$ cat src/rtl/mem_responder_if.sv
// mem_responder_if: request/response bundle between the CPU memory
// controller (master) and the unified memory responder (slave).
//   req    - access request, sampled by the slave only while idle
//   we     - 1 = write, 0 = read, sampled with req
//   addr   - byte address, sampled with req
//   wdata  - write data, sampled with req
//   rdata  - registered read data, held until the next completed read
//   ready  - one-cycle pulse marking access completion
//   busy   - slave is processing an access
//   err    - misaligned-access flag, meaningful only with ready
interface mem_responder_if;
  logic        req;
  logic        we;
  logic [31:0] addr;
  logic [31:0] wdata;
  logic [31:0] rdata;
  logic        ready;
  logic        busy;
  logic        err;

  modport master (
    output req, we, addr, wdata,
    input  rdata, ready, busy, err
  );

  modport slave (
    input  req, we, addr, wdata,
    output rdata, ready, busy, err
  );
endinterface

$ cat src/rtl/mem_responder.sv
// mem_responder: unified instruction/data memory slave for the multicycle
// CPU. Accepts one word access at a time, waits WAIT wait states, then
// performs the access and pulses ready for one cycle.
//
// Parameters:
//   DEPTH - memory size in 32-bit words (power of two, >= 4)
//   WAIT  - wait states per access (0..15)
// Ports:
//   clk   - system clock, rising edge
//   reset - asynchronous active-high reset (control and rdata only;
//           the memory array is never reset)
//   bus   - mem_responder_if.slave (req/we/addr/wdata in,
//           rdata/ready/busy/err out)
// Build option:
//   MEM_ALIGN_CHK_EN - when defined, a request with addr[1:0] != 0 raises
//   err in its ready cycle, a misaligned write is dropped and a misaligned
//   read returns zero. When undefined, addr[1:0] is ignored and err is 0.
module mem_responder #(
  parameter int DEPTH = 64,
  parameter int WAIT  = 2
) (
  input  logic           clk,
  input  logic           reset,
  mem_responder_if.slave bus
);
  localparam int AW = $clog2(DEPTH);

  typedef enum logic [1:0] {ST_IDLE, ST_WAIT, ST_RESP} state_t;

  state_t      state;
  logic [3:0]  cnt;

  logic          req_we_p0;
  logic [AW-1:0] req_idx_p0;
  logic [31:0]   req_wdata_p0;
  logic          req_mis_p0;

  logic [31:0] mem [DEPTH];

  logic          in_mis;
  logic          accept;
  logic          acc_fire;
  logic          acc_we;
  logic          acc_mis;
  logic [AW-1:0] acc_idx;
  logic [31:0]   acc_wdata;

  // Address bits above the word index alias; the low two bits are only
  // looked at when the alignment check is built in.
  logic unused_addr_bits;
  assign unused_addr_bits = ^{bus.addr[31:AW+2], bus.addr[1:0]};

`ifdef MEM_ALIGN_CHK_EN
  assign in_mis = (bus.addr[1:0] != 2'b00);
`else
  assign in_mis = 1'b0;
`endif

  assign accept = (state == ST_IDLE) && bus.req;

  // With zero wait states the access happens on the accepting edge, so it
  // must use the live bus inputs; otherwise it uses the latched request.
  always_comb begin
    acc_fire  = 1'b0;
    acc_we    = 1'b0;
    acc_mis   = 1'b0;
    acc_idx   = '0;
    acc_wdata = '0;
    if (WAIT == 0) begin
      acc_fire  = accept;
      acc_we    = bus.we;
      acc_mis   = in_mis;
      acc_idx   = bus.addr[AW+1:2];
      acc_wdata = bus.wdata;
    end else begin
      acc_fire  = (state == ST_WAIT) && (cnt == 4'd0);
      acc_we    = req_we_p0;
      acc_mis   = req_mis_p0;
      acc_idx   = req_idx_p0;
      acc_wdata = req_wdata_p0;
    end
  end

  // ---- p0: request capture at acceptance ----
  always_ff @(posedge clk) begin
    if (accept) begin
      req_we_p0    <= bus.we;
      req_idx_p0   <= bus.addr[AW+1:2];
      req_wdata_p0 <= bus.wdata;
      req_mis_p0   <= in_mis;
    end
  end

  // ---- access: memory commit ----
  // Gated by reset so a write caught mid-access by reset is discarded.
  always_ff @(posedge clk) begin
    if (!reset && acc_fire && acc_we && !acc_mis) begin
      mem[acc_idx] <= acc_wdata;
    end
  end

  // ---- control FSM with registered outputs ----
  always_ff @(posedge clk or posedge reset) begin
    if (reset) begin
      state     <= ST_IDLE;
      cnt       <= 4'd0;
      bus.ready <= 1'b0;
      bus.busy  <= 1'b0;
      bus.err   <= 1'b0;
      bus.rdata <= '0;
    end else begin
      bus.ready <= 1'b0;
      bus.err   <= 1'b0;
      case (state)
        ST_IDLE: begin
          if (bus.req) begin
            bus.busy <= 1'b1;
            if (WAIT == 0) begin
              state <= ST_RESP;
            end else begin
              state <= ST_WAIT;
              cnt   <= 4'(WAIT - 1);
            end
          end
        end
        ST_WAIT: begin
          if (cnt != 4'd0) begin
            cnt <= cnt - 4'd1;
          end else begin
            state <= ST_RESP;
          end
        end
        ST_RESP: begin
          state    <= ST_IDLE;
          bus.busy <= 1'b0;
        end
        default: begin
          state    <= ST_IDLE;
          bus.busy <= 1'b0;
        end
      endcase

      if (acc_fire) begin
        bus.ready <= 1'b1;
        bus.err   <= acc_mis;
        if (!acc_we) begin
          bus.rdata <= acc_mis ? 32'd0 : mem[acc_idx];
        end
      end
    end
  end
endmodule

$ cat src/flat_wrapper.sv
// flat-port wrapper written by rule: the top's interface ports become plain ports
module mem_responder_flat 
#(
  parameter int DEPTH = 64,
  parameter int WAIT  = 2
)
  (clk, reset, bus_req, bus_we, bus_addr, bus_wdata, bus_rdata, bus_ready, bus_busy, bus_err);
  mem_responder_if bus_i ();
  input  logic clk;
  input  logic reset;
  input wire logic [$bits(bus_i.req)-1:0] bus_req;
  input wire logic [$bits(bus_i.we)-1:0] bus_we;
  input wire logic [$bits(bus_i.addr)-1:0] bus_addr;
  input wire logic [$bits(bus_i.wdata)-1:0] bus_wdata;
  output wire logic [$bits(bus_i.rdata)-1:0] bus_rdata;
  output wire logic [$bits(bus_i.ready)-1:0] bus_ready;
  output wire logic [$bits(bus_i.busy)-1:0] bus_busy;
  output wire logic [$bits(bus_i.err)-1:0] bus_err;
  assign bus_i.req = bus_req;
  assign bus_i.we = bus_we;
  assign bus_i.addr = bus_addr;
  assign bus_i.wdata = bus_wdata;
  assign bus_rdata = bus_i.rdata;
  assign bus_ready = bus_i.ready;
  assign bus_busy = bus_i.busy;
  assign bus_err = bus_i.err;
  mem_responder #(.DEPTH(DEPTH), .WAIT(WAIT)) u_core (.clk(clk), .reset(reset), .bus(bus_i));
endmodule
$ cat config.mk
export PLATFORM = ihp-sg13g2
export DESIGN_NAME = mem_responder_flat
export DESIGN_NICKNAME = d
export VERILOG_FILES = /design/src/rtl/mem_responder_if.sv /design/src/rtl/mem_responder.sv /design/src/flat_wrapper.sv
export SDC_FILE = /design/constraint.sdc
export NUM_CORES = 2
export LEC_CHECK = 0
export BUFFER_PORTS_ARGS = -buffer_cell sg13g2_buf_1
export CORE_MARGIN = 25
export CORE_UTILIZATION = 44
export DETAILED_ROUTE_END_ITERATION = 8
export HOLD_SLACK_MARGIN = 0.1
export PLACE_DENSITY_LB_ADDON = 0.25
export SYNTH_ARGS = -nofsm -noshare
export SYNTH_HDL_FRONTEND = slang
export SYNTH_SLANG_ARGS = --single-unit
$ cat constraint.sdc
create_clock -name clk -period 1.9 [get_ports clk]
set_input_delay 0.285 -clock clk [delete_from_list [all_inputs] [get_ports clk]]
set_output_delay 0.285 -clock clk [all_outputs]
set_load 0.005 [all_outputs]
==> summary.txt <==
Clock network
  • Root Driver: buf_16
  • Htree depth: 6
  • CTS Buffer Depth: 4
  • TritonCTS clock tree: done
  • Clock latency on the worst-skew pair: 0.47 ns
  • CTS clk-pin slew, worst paths: 0.03 ns
  • CTS sink cnt: between 2000 and 2500
  • Num CTS Buffers: between 300 and 400

Routing
  • Vias per cell: 6.376
  • Routed vias: 65782
  • DRC: 0
  • Initial drt markers: approximately 4500
  • DR WL/cell: 45.60 um
  • Post-Route WL: about 470000 um
  • Final ANT Viol Nets: 0
  • TritonRoute pass-1 iters: 5

Synthesis
  • Sequential cell area fraction in the yosys report: 0.5645
  • Syn. warnings: 1
  • Mapped Area: 184600 um2
  • Post-Syn Instances: between 7000 and 8000
  • Post-synth top flop: dfrbpq_1
  • Register bit total from synthesis: between 2000 and 2500
  • Avg Cell Area, Syn: roughly 26 um2
  • Synth area leader: dfrbpq_1
  • Distinct cells, synth: 35
  • Synth top area cells: dfrbpq_1 (56%), mux2_1 (24%), mux4_1 (3.8%)
  • Synth top area share: 0.5645

Floorplan
  • # Taps: 0
  • Cell Rows: 170
  • Core area: between 400000 and 500000 um2
  • DIE WIDTH: approximately 700 um
  • Starting density of the core: 0.4440
  • Die area: 486800 um2
  • Die Span Y: 697.7 um
  • # IOs: a little over 100

Global route
  • Antenna violations before repair: 5
  • Largest net degree at the start of global routing: 17
  • First-pass GRT wire length: around 650000 um
  • GRT Total Usage: 0.1209
  • Grt ovf: 0
  • Vias in the first global route: 69654

Pwr
  • Sw frac: 0.2495
  • PwrDens: between 600 and 700 nW/um2
  • Sw Pwr: ~37000 uW
  • VDD IR-drop max: roughly 15 mV
  • Clk pwr share: 0.295
  • Seq pwr share: 0.468
  • Pleak: between 10 and 15 uW
  • Logic pwr share: 0.238
  • Int Power: approximately 110000 uW

Timing
  • Slew @ Worst Pin: approximately 0.66 ns
  • Final min period: about 1.9 ns
  • RSZ-0062 raised after global routing: yes
  • Hold Vio Cnt, Final: 0
  • Period utilization: 1.003
  • Worst slew margin: 0.7352
  • Fmax: 524.6 MHz
  • Final setup fails: 1
  • Max-fanout violation count: 1
  • Slew Limit Fails: 0
  • Clk_skew: between 0.015 and 0.02 ns
  • Final setup margin: -0.006332 ns
  • Fin Setup TNS: -0.006332 ns

Cells and area
  • Register area: ~100000 um2
  • Area Overhead vs Synth: 21.10%
  • Multi-input logic area: 66110 um2
  • Filler cells: around 21000
  • Fin nets: a little over 10000
  • Share of layout cells above drive strength 1: 0.1290
  • # diodes: 0
  • Design area: around 220000 um2

Worst setup path
  • CP Capture Type: flop
  • Crit Path Max Fanout: 8
  • Reg-to-Reg Start: u_core.acc_idx[2]
  • CP startpoint kind: flop
  • Critical Path Source: u_core.acc_idx[2]
  • Critical path data arrival time: 2.25 ns
  • Reg2reg setup slack: -0.006 ns
  • Worst Reg-to-Reg Cells: 10
  • WP data required: between 2 and 2.5 ns
  • Capturing point of the worst reg2reg path: u_core.bus.rdata[25]
  • Crit Path Category: flop to flop
  • Critical Path End: u_core.bus.rdata[25]

Hold path
  • HP Class: primary input to flop
  • Worst Hold Depth: 6

Status
  • Outcome: finished, violations left
  • Failing checks: fanout limit, setup timing

Place
  • DPL Wire Length: around 360000 um
  • PortBufs: 75
  • Placed Instance Area: just over 200000 um2
  • GPL Wtd Cong: slightly below 0.5
  • Dpl ws: -0.5840 ns

Flow run
  • Max_cap viols: 0
## per-stage QoR
step                hold slack, ns  cells    util  power [uW]
detailed placement          0.2849   9854  0.4914      103000
global route                0.1837  10317  0.5377      151300
global placement            0.2838   9851  0.4913      102600
floorplan                   0.2766   9153       -       87490
CTS                         0.1653  10290  0.5356      146300
finish                      0.2899  10317  0.5377      147400
## sequential cells by signal, indices dropped and copies added (netlist names)
signal,cells
u_core.bus.ready,1
u_core.bus.rdata,32
u_core.acc_we,1
u_core.state,2
u_core.acc_wdata,32
u_core.mem,2048
u_core.bus.busy,1
u_core.cnt,4
u_core.acc_idx,6
## placed cells by master (no fill, tap or decap), types with 5 or more instances in the layout
cell type / n
and3_2: 7
buf_2: 297
nor3_1: 20
inv_1: 47
nand3_1: 40
nor2_1: 94
a21oi_1: 140
dfrbpq_1: 2123
tiehi: 2087
buf_4: 214
and4_2: 6
and2_2: 5
nand4_1: 11
mux4_1: 184
nor2_2: 28
buf_16: 430
nand2_1: 64
a21o_1: 34
and4_1: 31
a21oi_2: 8
buf_8: 264
nor4_1: 5
dlygate4sd3_1: 40
mux2_1: 2425
and2_1: 39
buf_1: 777
or2_1: 6
nand3b_1: 11
a221oi_1: 182
nand2b_1: 38
nand2_2: 47
a22oi_1: 360
o21ai_1: 183
and3_1: 17
nor2b_1: 23
## critical path, stage by stage, from the launching register on
cell and delay, ns:
dfrbpq_2 0.21, buf_8 0.10, buf_2 0.11, nor2b_2 0.12, buf_8 0.12, buf_1 0.14, a22oi_1 0.10, nand4_1 0.22
a221oi_1 0.32, and4_1 0.26, a22oi_1 0.07
## worst min path at each step
stage                     from                    to  slack [ns]
6_report               bus_req     u_core.acc_idx[0]        0.29
5_1_grt          bus_wdata[19]  u_core.acc_wdata[19]        0.18
4_1_cts          bus_wdata[18]  u_core.acc_wdata[18]        0.17
3_5_place_dp   u_core.bus.busy       u_core.bus.busy        0.28
3_3_place_gp   u_core.bus.busy       u_core.bus.busy        0.28
2_1_floorplan  u_core.bus.busy       u_core.bus.busy        0.28
## routing by layer
metal   GRT usage  vias up  wire length [um]
Metal1          -    32173                 -
Metal2     0.2755    31868            231700
Metal3     0.2085     1672            220500
Metal4   0.005548       69             17470
Metal5  0.0001861        -               793
## final cells by class
cell class,count,area share
timing repair buffer,1645,0.09270
clock buffer,377,0.07649
inverter,48,0.001185
tie,2088,0.06778
clock inverter,1,0.00002435
sequential,2127,0.4661
multi-input combinational,4031,0.2957
## cell usage after synthesis (68+ instances only)
cell type	count
a221oi_1	182
buf_16	109
mux2_1	2429
a21oi_1	148
o21ai_1	183
buf_2	149
buf_8	182
mux4_1	184
dfrbpq_1	2127
a22oi_1	360
nand2_1	68
buf_1	340
nor2_1	98
buf_4	79
## power groups by stage
| stage | clock (uW) | combinational (uW) | sequential, uW |
|---|---|---|---|
| final | 43500 | 35000 | 69000 |
| after global routing | 45000 | 37000 | 69300 |
| after CTS | 43300 | 34000 | 69000 |
| after detailed placement | 0 | 33500 | 69500 |
| after global placement | 0 | 33300 | 69400 |
| after floorplan | 0 | 19600 | 67900 |
## what timing repair did
item,in CTS,in global routing
setup buffers,18,30
endpoints found under the hold margin,40,0
resized for setup,61,91
hold buffers,40,0
setup endpoints to repair,1549,391
pin swaps,22,51
## kinds of logic (layout without fill, tap and decap cells)
family	Yosys count	after routing	synth area share
mux	2613	2613	0.2767
flops	2127	2127	0.5645
compound gates	908	908	0.05414
buf+inv	907	2071	0.07836
simple gates	510	510	0.02623
other cells	2	2088	0.00007863
(Power assumes the default switching activity.)
